[src/rtl/cdb_arbiter.sv]
// Merges the ALU and LSB result streams onto one registered CDB, one broadcast per cycle.
// Latency: enqueue at edge t reaches the CDB at edge t+1 (no bypass); in_rdy=0 freezes all state.
// Backpressure: per-source combinational full flags taken from the registered count only.
module cdb_arbiter #(
    parameter int DEPTH  = 4,
    parameter int ROB_W  = 4,
    parameter int DATA_W = 32
) (
    input  logic              in_clk,
    input  logic              in_rst_n,
    input  logic              in_rdy,
    input  logic              in_flush,
    input  logic              in_alu_enable,
    input  logic [ROB_W-1:0]  in_alu_reorder,
    input  logic [DATA_W-1:0] in_alu_result,
    output logic              out_alu_full,
    input  logic              in_lsb_enable,
    input  logic [ROB_W-1:0]  in_lsb_reorder,
    input  logic [DATA_W-1:0] in_lsb_result,
    output logic              out_lsb_full,
    output logic              out_cdb_enable,
    output logic [ROB_W-1:0]  out_cdb_reorder,
    output logic [DATA_W-1:0] out_cdb_result
);
    localparam int EW = ROB_W + DATA_W;
    localparam int PW = $clog2(DEPTH);
    localparam int CW = PW + 1;

    typedef enum logic {SRC_ALU = 1'b0, SRC_LSB = 1'b1} src_e;

    // Index 0 is the ALU FIFO, index 1 the LSB FIFO.
    logic [EW-1:0]     r_mem   [2][DEPTH];
    logic [PW-1:0]     r_head  [2];
    logic [PW-1:0]     r_tail  [2];
    logic [CW-1:0]     r_count [2];
    src_e              r_last_grant;
    logic              r_cdb_enable;
    logic [ROB_W-1:0]  r_cdb_reorder;
    logic [DATA_W-1:0] r_cdb_result;

    logic [EW-1:0] w_wdat [2];
    logic [1:0]    w_full;
    logic [1:0]    w_empty;
    logic [1:0]    w_push;
    logic [1:0]    w_pop;
    logic          w_grant_alu;
    logic          w_grant_lsb;

    always_comb begin
        for (int s = 0; s < 2; s++) begin
            w_full[s]  = (r_count[s] == CW'(DEPTH));
            w_empty[s] = (r_count[s] == '0);
        end
        w_wdat[0] = {in_alu_reorder, in_alu_result};
        w_wdat[1] = {in_lsb_reorder, in_lsb_result};
        // Tag 0 means "no dependency" and is never worth broadcasting.
        w_push[0] = in_alu_enable && (in_alu_reorder != '0) && !w_full[0];
        w_push[1] = in_lsb_enable && (in_lsb_reorder != '0) && !w_full[1];
        w_grant_alu = !w_empty[0] && (w_empty[1] || (r_last_grant == SRC_LSB));
        w_grant_lsb = !w_empty[1] && !w_grant_alu;
        w_pop[0] = w_grant_alu;
        w_pop[1] = w_grant_lsb;
    end

    always_ff @(posedge in_clk) begin
        if (!in_rst_n) begin
            for (int s = 0; s < 2; s++) begin
                r_head[s]  <= '0;
                r_tail[s]  <= '0;
                r_count[s] <= '0;
            end
        end else if (in_rdy) begin
            for (int s = 0; s < 2; s++) begin
                if (in_flush) begin
                    r_head[s]  <= '0;
                    r_tail[s]  <= '0;
                    r_count[s] <= '0;
                end else begin
                    if (w_push[s]) begin
                        r_mem[s][r_tail[s]] <= w_wdat[s];
                        r_tail[s]           <= r_tail[s] + 1'b1;
                    end
                    if (w_pop[s]) begin
                        r_head[s] <= r_head[s] + 1'b1;
                    end
                    r_count[s] <= r_count[s] + CW'(w_push[s]) - CW'(w_pop[s]);
                end
            end
        end
    end

    // Idle cycles clear the valid but leave tag/data at their last broadcast value.
    always_ff @(posedge in_clk) begin
        if (!in_rst_n) begin
            r_cdb_enable  <= 1'b0;
            r_cdb_reorder <= '0;
            r_cdb_result  <= '0;
            r_last_grant  <= SRC_LSB;
        end else if (in_rdy) begin
            if (in_flush) begin
                r_cdb_enable <= 1'b0;
            end else if (w_grant_alu) begin
                r_cdb_enable                  <= 1'b1;
                {r_cdb_reorder, r_cdb_result} <= r_mem[0][r_head[0]];
                r_last_grant                  <= SRC_ALU;
            end else if (w_grant_lsb) begin
                r_cdb_enable                  <= 1'b1;
                {r_cdb_reorder, r_cdb_result} <= r_mem[1][r_head[1]];
                r_last_grant                  <= SRC_LSB;
            end else begin
                r_cdb_enable <= 1'b0;
            end
        end
    end

    assign out_alu_full    = w_full[0];
    assign out_lsb_full    = w_full[1];
    assign out_cdb_enable  = r_cdb_enable;
    assign out_cdb_reorder = r_cdb_reorder;
    assign out_cdb_result  = r_cdb_result;
endmodule

[config.mk]
export PLATFORM = asap7
export DESIGN_NAME = cdb_arbiter
export DESIGN_NICKNAME = d
export VERILOG_FILES = /design/src/rtl/cdb_arbiter.sv
export SDC_FILE = /design/constraint.sdc
export NUM_CORES = 1
export LEC_CHECK = 0
export BUFFER_PORTS_ARGS = -buffer_cell BUFx2_ASAP7_75t_R
export CORE_ASPECT_RATIO = 0.7
export CORE_MARGIN = 0.75
export CORE_UTILIZATION = 67
export CORNER = WC
export CTS_BUF_LIST = BUFx2_ASAP7_75t_R
export CTS_CLUSTER_SIZE = 40
export DETAILED_ROUTE_END_ITERATION = 10
export PLACE_DENSITY = 0.9
export SYNTH_ARGS = -nofsm -noshare
export SYNTH_HDL_FRONTEND = slang
export SYNTH_SLANG_ARGS = --single-unit
[constraint.sdc]
# times in ps, capacitances in fF
create_clock -name in_clk -period 1055 [get_ports in_clk]
set_input_delay 211 -clock in_clk [delete_from_list [all_inputs] [get_ports in_clk]]
set_output_delay 211 -clock in_clk [all_outputs]
set_load 2 [all_outputs]
### After elaboration in Yosys (flattened, before gate mapping)

Memory sizes are Yosys's and may differ from the RTL's.
Cells that the tools add are included.

| word-level totals | value |
|---|---|
| bits of input ports | 78 |
| memories kept | 4 |
| flip-flop bits (word level) | 38 |
| output and inout port bits | 39 |
| bits in writable memories | 302 |
| word-level logic and storage cells | 122 |

| cells by class | value |
|---|---|
| add/subtract/negate cells | 8 |
| equal/unequal tests | 2 |
| bitwise operators | 17 |
| reductions and logical operators | 20 |
| multiplexer cells | 61 |
| $lt $le $gt $ge | 6 |

Memory list:

| name | depth | bits a word | read ports | clocked after Yosys merged registers in | write ports | line | source |
|---|---|---|---|---|---|---|---|
| r_mem | 2 | 144 | 2 | 0 | 2 | 32 | `logic [EW-1:0] r_mem [2][DEPTH];` |
| r_count | 2 | 3 | 2 | 0 | 2 | 35 | `logic [CW-1:0] r_count [2];` |
| r_head | 2 | 2 | 2 | 0 | 2 | 33 | `logic [PW-1:0] r_head [2];` |
| r_tail | 2 | 2 | 2 | 0 | 2 | 34 | `logic [PW-1:0] r_tail [2];` |

Operator list:

| cell | count |
|---|---|
| two-way mux 144 bit | 2 |
| two-way mux 36 bit | 6 |
| binary-select mux 36 bit (select 2 bit) | 2 |
| demux 36 bit (select 2 bit) | 2 |
| two-way mux 32 bit | 2 |
| two-way mux 1 bit | 33 |
| two-way mux 2 bit | 8 |
| >= comparator 3 bit (second input constant) | 4 |
| two-way mux 3 bit | 4 |
| inverter 2 -> 3 bit | 4 |
| bitwise OR 1 bit | 12 |
| adder 2 x 1 -> 2 bit (second input constant) | 4 |
| logical AND 1 bit | 8 |
| two-way mux 4 bit | 2 |
| nonzero test 4 bit | 2 |
| adder 3 x 1 -> 3 bit | 2 |
| equality test 3 bit (second input constant) | 2 |
| logical NOT 3 bit | 2 |
| less-than comparator 3 x 1 -> 1 bit (second input constant) | 2 |
| subtractor 3 x 1 -> 3 bit | 2 |
| logical NOT 1 bit | 5 |
| AND reduction 3 bit | 1 |
| nonzero test 2 bit | 1 |
| logical OR 1 bit | 1 |
| inverter 1 bit | 1 |

### Longest topological paths before layout

Gate-level depths: netlist (run 1).

| logic depth | value |
|---|---|
| depth after elaboration | 11 |
| mapped depth | 9 |

### Worst setup path after synthesis (run 1)

Ideal clock, no wire load.

| path | value |
|---|---|
| kind | input to register |
| start point | input in_alu_reorder[1] |
| end point | memory r_count[0][2] in the netlist's numbering |
| library setup time | 28.7 ps |
| required time | 1026.3 ps |
| stages | 8 |
| arrival | 528.6 ps |
| path slack | 497.7 ps |
| buffers on the path | 1 |
| cells stage by stage | OR4x1 OA211x2 BUFx6f NAND2x1 FAx1 XOR2x2 AND3x1 AO21x1 |

RTL lines:

| what | line | source |
|---|---|---|
| start: declaration | 14 | `input logic [ROB_W-1:0] in_alu_reorder,` |
| end: declaration | 35 |  |

==> results of run 1 <==
sequential cells by signal (all words and copies together) (netlist names):
| name | flops |
|---|---|
| r_tail | 4 |
| out_cdb_enable | 1 |
| r_head | 4 |
| r_count | 6 |
| out_cdb_result | 32 |
| r_last_grant | 1 |
| out_cdb_reorder | 4 |
| r_mem | 288 |
worst paths after layout:
kind | start | to | slack, ps
hold / removal | in_alu_result[0] | r_mem[0][108] | 84
hold reg to reg | out_cdb_result[0] | out_cdb_result[0] | 98
setup / recovery | in_flush | r_mem[0][187] | 426
setup reg to reg | r_head[0][0] | out_cdb_result[10] | 428
synth_stat cells:
cell type / number
AND2x2: 4
AND3x1: 17
AND4x1: 1
AND4x2: 8
AND5x1: 1
AO21x1: 144
AO21x2: 222
AO32x1: 5
AOI21x1: 1
BUFx12f: 39
BUFx2: 59
BUFx3: 22
BUFx4f: 3
BUFx6f: 17
DFFHQNx1: 340
FAx1: 1
INVx1: 171
INVx2: 1
NAND2x1: 130
NAND2x2: 1
NAND3x1: 1
NOR2x1: 290
OA211x2: 119
OA21x2: 62
OAI21x1: 32
OR2x2: 32
OR3x1: 49
OR4x1: 4
XNOR2x2: 2
XOR2x2: 2
area by class of cell:
cell class / instances / area, µm²
Inverter: 172 / 7.57
Clock inverter: 15 / 0.875
Sequential cell: 340 / 99.2
Timing Repair Buffer: 139 / 11.0
Tap cell: 114 / 3.32
Clock buffer: 87 / 6.34
Fill cell: 1747 / 107
Multi-Input combinational cell: 1128 / 108
power groups by stage:
stage / clock [mW] / sequential (mW) / combinational [mW]
after floorplan: 0 / 0.373 / 0.112
after global placement: 0 / 0.375 / 0.125
after detailed placement: 0 / 0.376 / 0.127
after CTS: 0.173 / 0.364 / 0.128
after global routing: 0.185 / 0.365 / 0.134
final: 0.173 / 0.364 / 0.128
critical path, stage by stage:
cell and delay (ps):
BUFx2 27, INVx1 19, AND3x1 126, AND4x2 174, BUFx5 112, NOR2x1 34
AO21x1 38
layer usage:
layer	GRT usage (%)	vias to the layer above
M1	-	5991
M2	30.2	8006
M3	24.4	910
M4	3.08	163
M5	3.18	0
M6	0	0
M7	0	-
per-stage QoR:
| stage | power (mW) | hold WS, ps |
|---|---|---|
| floorplan | 0.485 | 95.2 |
| global placement | 0.500 | 98.0 |
| detailed placement | 0.503 | 97.6 |
| CTS | 0.664 | 75.4 |
| global route | 0.685 | 60.6 |
| finish | 0.664 | 83.6 |
cells by family (layout without fill, tap and decap cells):
| logic type | Yosys count | after routing | synth area share, % |
|---|---|---|---|
| buffers and inverters | 312 | 413 | 11.5 |
| XOR/XNOR | 4 | 4 | 0.274 |
| AO/OA/AOI/OAI | 585 | 585 | 25.6 |
| flip-flops | 340 | 340 | 42.3 |
| adder cells (fa/ha/maj) | 1 | 1 | 0.0871 |
| AND/OR/NAND/NOR | 538 | 538 | 20.3 |
==> results.json, run 1 <==
{
  "grt_overflow": 0,
  "drcViolationCount": 0,
  "cts_tree": "done",
  "die_y_um": 17.1,
  "coreArea_um2": 343,
  "final.setup.tns_ps": 0,
  "wl_m2_um": 1560,
  "routed_via_density": 7.55,
  "routed_wl_um": 4180,
  "seq_power_share_pct": 54.8,
  "p_leak_nw": 2980,
  "cts_buffers": 55,
  "post_cts.repair.setup_buffers": 0,
  "relSlewSlack_pct": 16.2,
  "pin_count": 117,
  "syn_area_um2": 234,
  "wl_per_cell_um": 2.09,
  "power.net_switching_uw": 177,
  "io_buffers": 116,
  "yosys_warnings": 1,
  "drtIter0Drc": 369,
  "grt_max_degree": 99,
  "worstPathArrival_ps": 775,
  "synth.avg_cell_area_um2": 0.132,
  "p_per_area_mw_per_mm2": 2810,
  "crit_required_ps": 1201,
  "dp.cells": 1892,
  "die_w_um": 23.8,
  "clkTransAtPathRegs_ps": 43,
  "synth_top_area_share_pct": 42.3,
  "finalCriticalPeriod_ps": 629,
  "place_ws_ps": 295,
  "status": "finished, final reports clean",
  "hpwl_um": 2710,
  "placed_area_um2": 229,
  "tightestPinTransition_ps": 268,
  "period_share_pct": 59.6,
  "initial_core_util_pct": 68.2,
  "path_class": "input pin to flop",
  "syn_inst": 1780,
  "rsz0062_at_grt": "false",
  "fin_ws_ps": 426,
  "synth-seq-cells": 340,
  "cap_viol_max_count": 0,
  "root_buffer": "BUFx2",
  "vias": 15070,
  "p_comb_share_pct": 19.2,
  "routed-wl-m3_um": 1970,
  "dr.pass1.iters": 5,
  "gp_congestion": 0.537,
  "fin_area_um2": 237,
  "swShare_pct": 26.6,
  "fin_worst_skew_ps": 19.9,
  "yosysUniqueCellTypes": 30,
  "routed.top_layer": "M5",
  "rows": 57,
  "max_freq_mhz": 1590,
  "syn_to_final_growth_pct": 1.01,
  "cts_sinks": 340,
  "cts_resized": 0,
  "postCtsHoldBufs": 0,
  "p_clk_share_pct": 26.0,
  "clockBufferDepth": 3,
  "endpoint_kind": "flop",
  "track_usage_pct": 12.4,
  "m4_length_um": 501,
  "yosysSeqAreaShare_pct": 42.3,
  "htreeDepth": 2,
  "clk_latency_ps": 163,
  "cp-start-kind": "input pin",
  "syn-num-nets": 1859,
  "yosysTopAreaCell": "DFFHQNx1",
  "hold_class": "input pin to flop",
  "path_max_fanout": 35,
  "drive_gt1_share_pct": 37.2,
  "grt_pass1_vias": 14222,
  "final_cells": 1995,
  "final_util_pct": 68.9,
  "p_int_uw": 484,
  "hold_violations": 0,
  "peakVddDrop_v": 0.000851,
  "maxSlewViolCount": 0,
  "finalSetupViolations": 0,
  "drtAntennaViolNets": 0,
  "final_common_cell": "DFFHQNx1",
  "grt_pass1_wl_um": 6760,
  "design.die.area_um2": 409,
  "antenna_cells": 0,
  "mostFrequentLayoutCells": "DFFHQNx1, NOR2x1, AO21x2, BUFx2, INVx1",
  "reg2reg_depth": 6,
  "min_path_cells": 2,
  "nets": 1915,
  "ys_top_cells_by_area": "DFFHQNx1, NOR2x1, AO21x2, OA211x2, AO21x1"
}
(Power assumes the default switching activity.)
==> run 2, diff against run 1 <==
--- a/config.mk
+++ b/config.mk
@@ -8,12 +8,12 @@
 export BUFFER_PORTS_ARGS = -buffer_cell BUFx2_ASAP7_75t_R
 export CORE_ASPECT_RATIO = 0.7
 export CORE_MARGIN = 0.75
-export CORE_UTILIZATION = 67
+export CORE_UTILIZATION = 62
 export CORNER = WC
 export CTS_BUF_LIST = BUFx2_ASAP7_75t_R
 export CTS_CLUSTER_SIZE = 40
 export DETAILED_ROUTE_END_ITERATION = 10
-export PLACE_DENSITY = 0.9
+export PLACE_DENSITY = 0.84
 export SYNTH_ARGS = -nofsm -noshare
 export SYNTH_HDL_FRONTEND = slang
 export SYNTH_SLANG_ARGS = --single-unit
==> constraint.sdc (replaced) <==
# times in ps, capacitances in fF
create_clock -name in_clk -period 650 [get_ports in_clk]
set_input_delay 130 -clock in_clk [delete_from_list [all_inputs] [get_ports in_clk]]
set_output_delay 130 -clock in_clk [all_outputs]
set_load 2 [all_outputs]
==> run 2 against run 1 <==
Die area grew 7.4%. Combinational power grew 66%. Sequential cell count is the same. Final cell count grew 4.8%. Utilization shrank 4.1 points. Routed wire length grew 1.4%. Clock power grew 61%. Clock skew grew 1.3 ps.
==> results.json, run 2 (synthesized netlist as in run 1, its figures left out) <==
{
  "status": "finished, final reports clean",
  "final.setup.tns_ps": 0,
  "drtAntennaViolNets": 0,
  "endpoint_kind": "output pin",
  "worstPathArrival_ps": 411,
  "track_usage_pct": 11.4,
  "design.die.area_um2": 439,
  "pin_count": 117,
  "drcViolationCount": 0,
  "routed-wl-m3_um": 2080,
  "grt_overflow": 0,
  "grt_pass1_vias": 14058,
  "dp.cells": 1916,
  "fin_worst_skew_ps": 21.1,
  "m4_length_um": 410,
  "wl_per_cell_um": 2.03,
  "grt_pass1_wl_um": 6730,
  "root_buffer": "BUFx2",
  "path_max_fanout": 8,
  "routed_wl_um": 4240,
  "drive_gt1_share_pct": 40.0,
  "p_per_area_mw_per_mm2": 4430,
  "period_share_pct": 83.2,
  "final_cells": 2090,
  "cts_tree": "done",
  "coreArea_um2": 376,
  "io_buffers": 116,
  "peakVddDrop_v": 0.00157,
  "initial_core_util_pct": 62.3,
  "cts_buffers": 55,
  "final_common_cell": "DFFHQNx1",
  "postCtsHoldBufs": 27,
  "cp_cell_sequence": "NAND2x2, NOR2x1, BUFx2",
  "hold_violations": 0,
  "drtIter0Drc": 473,
  "relSlewSlack_pct": 22.5,
  "hpwl_um": 2770,
  "max_freq_mhz": 1850,
  "rsz0062_at_grt": "false",
  "tightestPinTransition_ps": 248,
  "grt_max_degree": 75,
  "die_y_um": 17.8,
  "maxSlewViolCount": 0,
  "rows": 60,
  "htreeDepth": 2,
  "antenna_cells": 0,
  "cts_resized": 0,
  "clockBufferDepth": 3,
  "largest_register_ffs": 288,
  "p_leak_nw": 3130,
  "cp-start-kind": "flop",
  "clkTransAtPathRegs_ps": 44,
  "cap_viol_max_count": 0,
  "gp_congestion": 0.548,
  "finalSetupViolations": 0,
  "die_w_um": 24.7,
  "nets": 2005,
  "wl_m2_um": 1650,
  "crit_buf_inv": 1,
  "vias": 15335,
  "max_stage_delay_ps": 130,
  "cts_sinks": 340,
  "slowest_stage": "DFFHQNx1",
  "clk_latency_ps": 163,
  "path_class": "flop to output pin",
  "hold_class": "input pin to flop",
  "dr.pass1.iters": 4,
  "nFillCells": 1923,
  "crit_required_ps": 520,
  "cpLargestDelayFamily": "flip-flops",
  "finalCriticalPeriod_ps": 541,
  "mostFrequentLayoutCells": "DFFHQNx1, BUFx2, NOR2x1, AO21x2, INVx1",
  "post_cts.repair.setup_buffers": 0,
  "syn_to_final_growth_pct": 4.12,
  "routed_via_density": 7.34
}
-- run 2: changes by cell type in the layout (fill, tap and decap cells not counted) --
cell / change
BUFx2: +77
BUFx6f: +12
BUFx3: +7
INVx2: -6
BUFx24: -1
BUFx5: -1
INVx1: +1
-- run 2: power breakdown --
part / internal (mW) / switching, mW / total (mW)
combinational: 0.128 / 0.0828 / 0.213
clock: 0.110 / 0.168 / 0.279
sequential: 0.555 / 0.0326 / 0.589
-- run 2: worst reg2reg max path: cells and delay by family (launching register included) --
family          cells  stage delay (ps)
buf+inv             1               66
simple gates        2              127
compound gates      3              168
flops               1              132
-- run 2: metal layers --
metal | part of all wire [%] | up-vias | GRT usage, %
M2 | 39 | 8226 | 27.4
M5 | 2.5 | 0 | 2.61
M7 | 0 | - | 0
M6 | 0 | 0 | 0
M4 | 9.7 | 140 | 2.42
M3 | 49 | 799 | 23.4
M1 | - | 6170 | -
-- run 2: cell type report --
class | count | area (µm²) | area share [%]
multi-input combinational | 1128 | 108 | 44.4
sequential | 340 | 99.2 | 40.7
timing repair buffer | 229 | 18.1 | 7.43
inverter | 172 | 7.55 | 3.10
clock buffer | 91 | 6.63 | 2.72
tap | 120 | 3.50 | 1.43
clock inverter | 10 | 0.583 | 0.239
-- run 2: through the flow --
| stage | cell area, µm² | util, % | hold WS (ps) | total power [mW] | setup WS (ps) |
|---|---|---|---|---|---|
| 2_1_floorplan | 234 | - | 95.2 | 0.785 | 174 |
| 3_3_place_gp | 231 | 61.5 | 97.5 | 0.812 | 83.0 |
| 3_5_place_dp | 231 | 61.5 | 98.1 | 0.815 | 78.8 |
| 4_1_cts | 241 | 63.9 | 0.0276 | 1.08 | 101 |
| 5_1_grt | 244 | 64.8 | 9.02 | 1.12 | 80.3 |
| 6_report | 244 | 64.8 | 28.5 | 1.08 | 109 |
-- run 2: path summary, 6_finish.rpt --
kind / from / endpoint / slack (ps) / cells past startpoint
hold reg to reg: out_cdb_result[3] / out_cdb_result[3] / 99 / 2
setup reg to reg: r_count[1][1] / out_cdb_result[10] / 124 / 6
setup / recovery: r_count[1][0] / out_lsb_full / 109 / 3
hold / removal: in_rst_n / r_last_grant / 28 / 4
==> run 3, diff against run 2 <==
--- a/config.mk
+++ b/config.mk
@@ -5,15 +5,16 @@
 export SDC_FILE = /design/constraint.sdc
 export NUM_CORES = 1
 export LEC_CHECK = 0
+export ABC_AREA = 1
 export BUFFER_PORTS_ARGS = -buffer_cell BUFx2_ASAP7_75t_R
 export CORE_ASPECT_RATIO = 0.7
 export CORE_MARGIN = 0.75
-export CORE_UTILIZATION = 62
+export CORE_UTILIZATION = 63
 export CORNER = WC
 export CTS_BUF_LIST = BUFx2_ASAP7_75t_R
 export CTS_CLUSTER_SIZE = 40
 export DETAILED_ROUTE_END_ITERATION = 10
-export PLACE_DENSITY = 0.84
+export PLACE_DENSITY = 0.85
 export SYNTH_ARGS = -nofsm -noshare
 export SYNTH_HDL_FRONTEND = slang
 export SYNTH_SLANG_ARGS = --single-unit
==> constraint.sdc (replaced) <==
# times in ps, capacitances in fF
create_clock -name in_clk -period 554 [get_ports in_clk]
set_input_delay 110.8 -clock in_clk [delete_from_list [all_inputs] [get_ports in_clk]]
set_output_delay 110.8 -clock in_clk [all_outputs]
set_load 2 [all_outputs]
==> run 3 against run 2 <==
Critical path type is now flop to flop. Final cell count rose by 13%. Count of clock-buffer cells in the layout fell by 8. Final area rose by 10%. Sequential share of layout area fell by 3.7 points.
==> results.json, run 3 <==
{
  "status": "finished, final reports clean",
  "cts_buffers": 55,
  "routed_via_density": 7.42,
  "gp_congestion": 0.561,
  "fin_worst_skew_ps": 19.8,
  "synthFlopType": "DFFHQNx1",
  "hold_violations": 0,
  "synth-seq-cells": 340,
  "yosysUniqueCellTypes": 30,
  "grt_overflow": 0,
  "nets": 2277,
  "grt_util_m2_pct": 32.0,
  "grt-busiest-layer": "M2",
  "die_y_um": 18.1,
  "grt_pass1_wl_um": 7900,
  "tightestPinTransition_ps": 252,
  "coreArea_um2": 390,
  "antenna_cells": 0,
  "finalCriticalPeriod_ps": 528,
  "gr-usage-m4_pct": 2.75,
  "swShare_pct": 29.6,
  "cap_viol_max_count": 0,
  "crit_buf_inv": 2,
  "relSlewSlack_pct": 21.2,
  "design.die.area_um2": 455,
  "yosys_warnings": 1,
  "p_leak_nw": 3340,
  "synth.avg_cell_area_um2": 0.125,
  "final_common_cell": "BUFx2",
  "slowest_stage": "DFFHQNx1",
  "drive_gt1_share_pct": 20.1,
  "peakVddDrop_v": 0.00172,
  "dr.pass1.iters": 4,
  "p_per_area_mw_per_mm2": 4720,
  "cts_resized": 0,
  "drcViolationCount": 0,
  "p_int_uw": 888,
  "largest_register_ffs": 288,
  "clk_latency_ps": 165,
  "max_stage_delay_ps": 113,
  "initial_core_util_pct": 63.5,
  "ys_top_cells_by_area": "DFFHQNx1, OAI21x1, AO21x1, NAND2x1, INVx1",
  "p_comb_share_pct": 20.8,
  "htreeDepth": 2,
  "path_class": "flop to flop",
  "routed_wl_um": 4990,
  "final_cells": 2357,
  "clkTransAtPathRegs_ps": 44,
  "syn_to_final_growth_pct": 8.48,
  "yosysTopAreaCell": "DFFHQNx1",
  "cts_sinks": 340,
  "cts_tree": "done",
  "grt_max_degree": 78,
  "synthTopCellsByCount": "DFFHQNx1, INVx1, AO21x1",
  "grt_use_m3_pct": 27.0,
  "synth_most_common_cell": "DFFHQNx1",
  "vias": 17485,
  "syn-num-nets": 2062,
  "dp.cells": 2144,
  "track_usage_pct": 13.2,
  "endpoint_kind": "flop",
  "hpwl_um": 3320,
  "maxSlewViolCount": 0,
  "cpLargestDelayFamily": "simple AND/OR/NAND/NOR gates",
  "syn_area_um2": 247,
  "syn_inst": 1983,
  "synth_top_area_share_pct": 40.1,
  "power.net_switching_uw": 375,
  "wl_per_cell_um": 2.12,
  "crit_required_ps": 694,
  "fin_ws_ps": 25.7,
  "drtAntennaViolNets": 0,
  "p_clk_share_pct": 25.4,
  "cp_cell_sequence": "BUFx2, NAND3x1, NAND2x1, NAND2x1, XOR2x2, INVx1, NAND2x1, FAx1, OR2x2, AO32x1",
  "seq_power_share_pct": 53.8,
  "grt_pass1_vias": 16292,
  "finalSetupViolations": 0,
  "max_freq_mhz": 1890,
  "crit_top_cell": "NAND2x1",
  "period_share_pct": 95.4,
  "worstPathArrival_ps": 668,
  "clockBufferDepth": 3,
  "cp-start-kind": "flop",
  "synth-async-reset-ratio_pct": 0,
  "yosysSeqAreaShare_pct": 40.1,
  "drtIter0Drc": 317,
  "io_buffers": 116,
  "mostFrequentLayoutCells": "BUFx2, DFFHQNx1, AO21x1, INVx1, OAI21x1",
  "path_max_fanout": 6,
  "die_w_um": 25.2,
  "pin_count": 117,
  "rows": 61,
  "place_ws_ps": 29.2,
  "root_buffer": "BUFx2",
  "hold_class": "input pin to flop"
}
[run 3: worst paths after layout]
kind,slack [ps],cells after the start,end,start
worst max-delay path,26,10,r_count[0][2],r_count[1][1]
worst min-delay path,16,4,r_mem[0][220],in_lsb_result[4]
worst max register to register,26,10,r_count[0][2],r_count[1][1]
worst min register to register,76,1,r_mem[0][256],r_mem[0][256]
[run 3: logic make-up after synthesis]
family                   synth area share, %
AND/OR/NAND/NOR                         14.4
XOR/XNOR                               0.194
AO/OA/AOI/OAI                           34.2
adder cells (fa/ha/maj)               0.0825
flip-flops                              40.1
buffers and inverters                   11.1
[run 3: worst min-delay path: stages]
cell     delay (ps)
BUFx2            24
BUFx2            35
NAND2x1          21
NAND2x1          13
[run 3: stage by stage]
step | total power [mW] | instance area (µm²) | utilization, % | hold slack (ps) | setup TNS, ps
after floorplan | 0.914 | 247 | - | 73.7 | 0
after global placement | 0.953 | 253 | 64.9 | 75.5 | 0
after detailed placement | 0.958 | 253 | 64.9 | 76.3 | 0
after CTS | 1.26 | 265 | 68.1 | 0.988 | 0
after global routing | 1.31 | 268 | 68.9 | 0.135 | -2.66
final | 1.27 | 268 | 68.9 | 16.4 | 0
[run 3: power groups by stage]
stage	registers, mW	clock network (mW)	logic, mW
6_report	0.682	0.321	0.264
5_1_grt	0.684	0.344	0.277
4_1_cts	0.682	0.321	0.260
3_5_place_dp	0.706	0	0.252
3_3_place_gp	0.705	0	0.248
2_1_floorplan	0.701	0	0.213
[run 3: area by class of cell]
class                   instances  area [µm²]
fillers                      1989         121
flip-flops and latches        340        99.2
well taps                     122        3.56
clock inverters                11       0.642
inverters                     324        14.4
clock buffers                  83        6.05
repair buffers                300        23.6
multi-input cells            1177         121
[run 3: per-layer routing]
| layer | share of wire, % | routed length [µm] |
|---|---|---|
| M7 | 0 | 0 |
| M6 | 0 | 0 |
| M5 | 2.4 | 119 |
| M4 | 12 | 605 |
| M3 | 49 | 2420 |
| M2 | 37 | 1840 |
[run 3: timing repair]
action | in CTS | in global routing
hold buffers | 78 | 38
pin swaps | 0 | 0
hold endpoints to repair | 294 | 105
setup buffers | 1 | 2
cloned | 0 | 0
setup endpoints to repair | 1 | 1
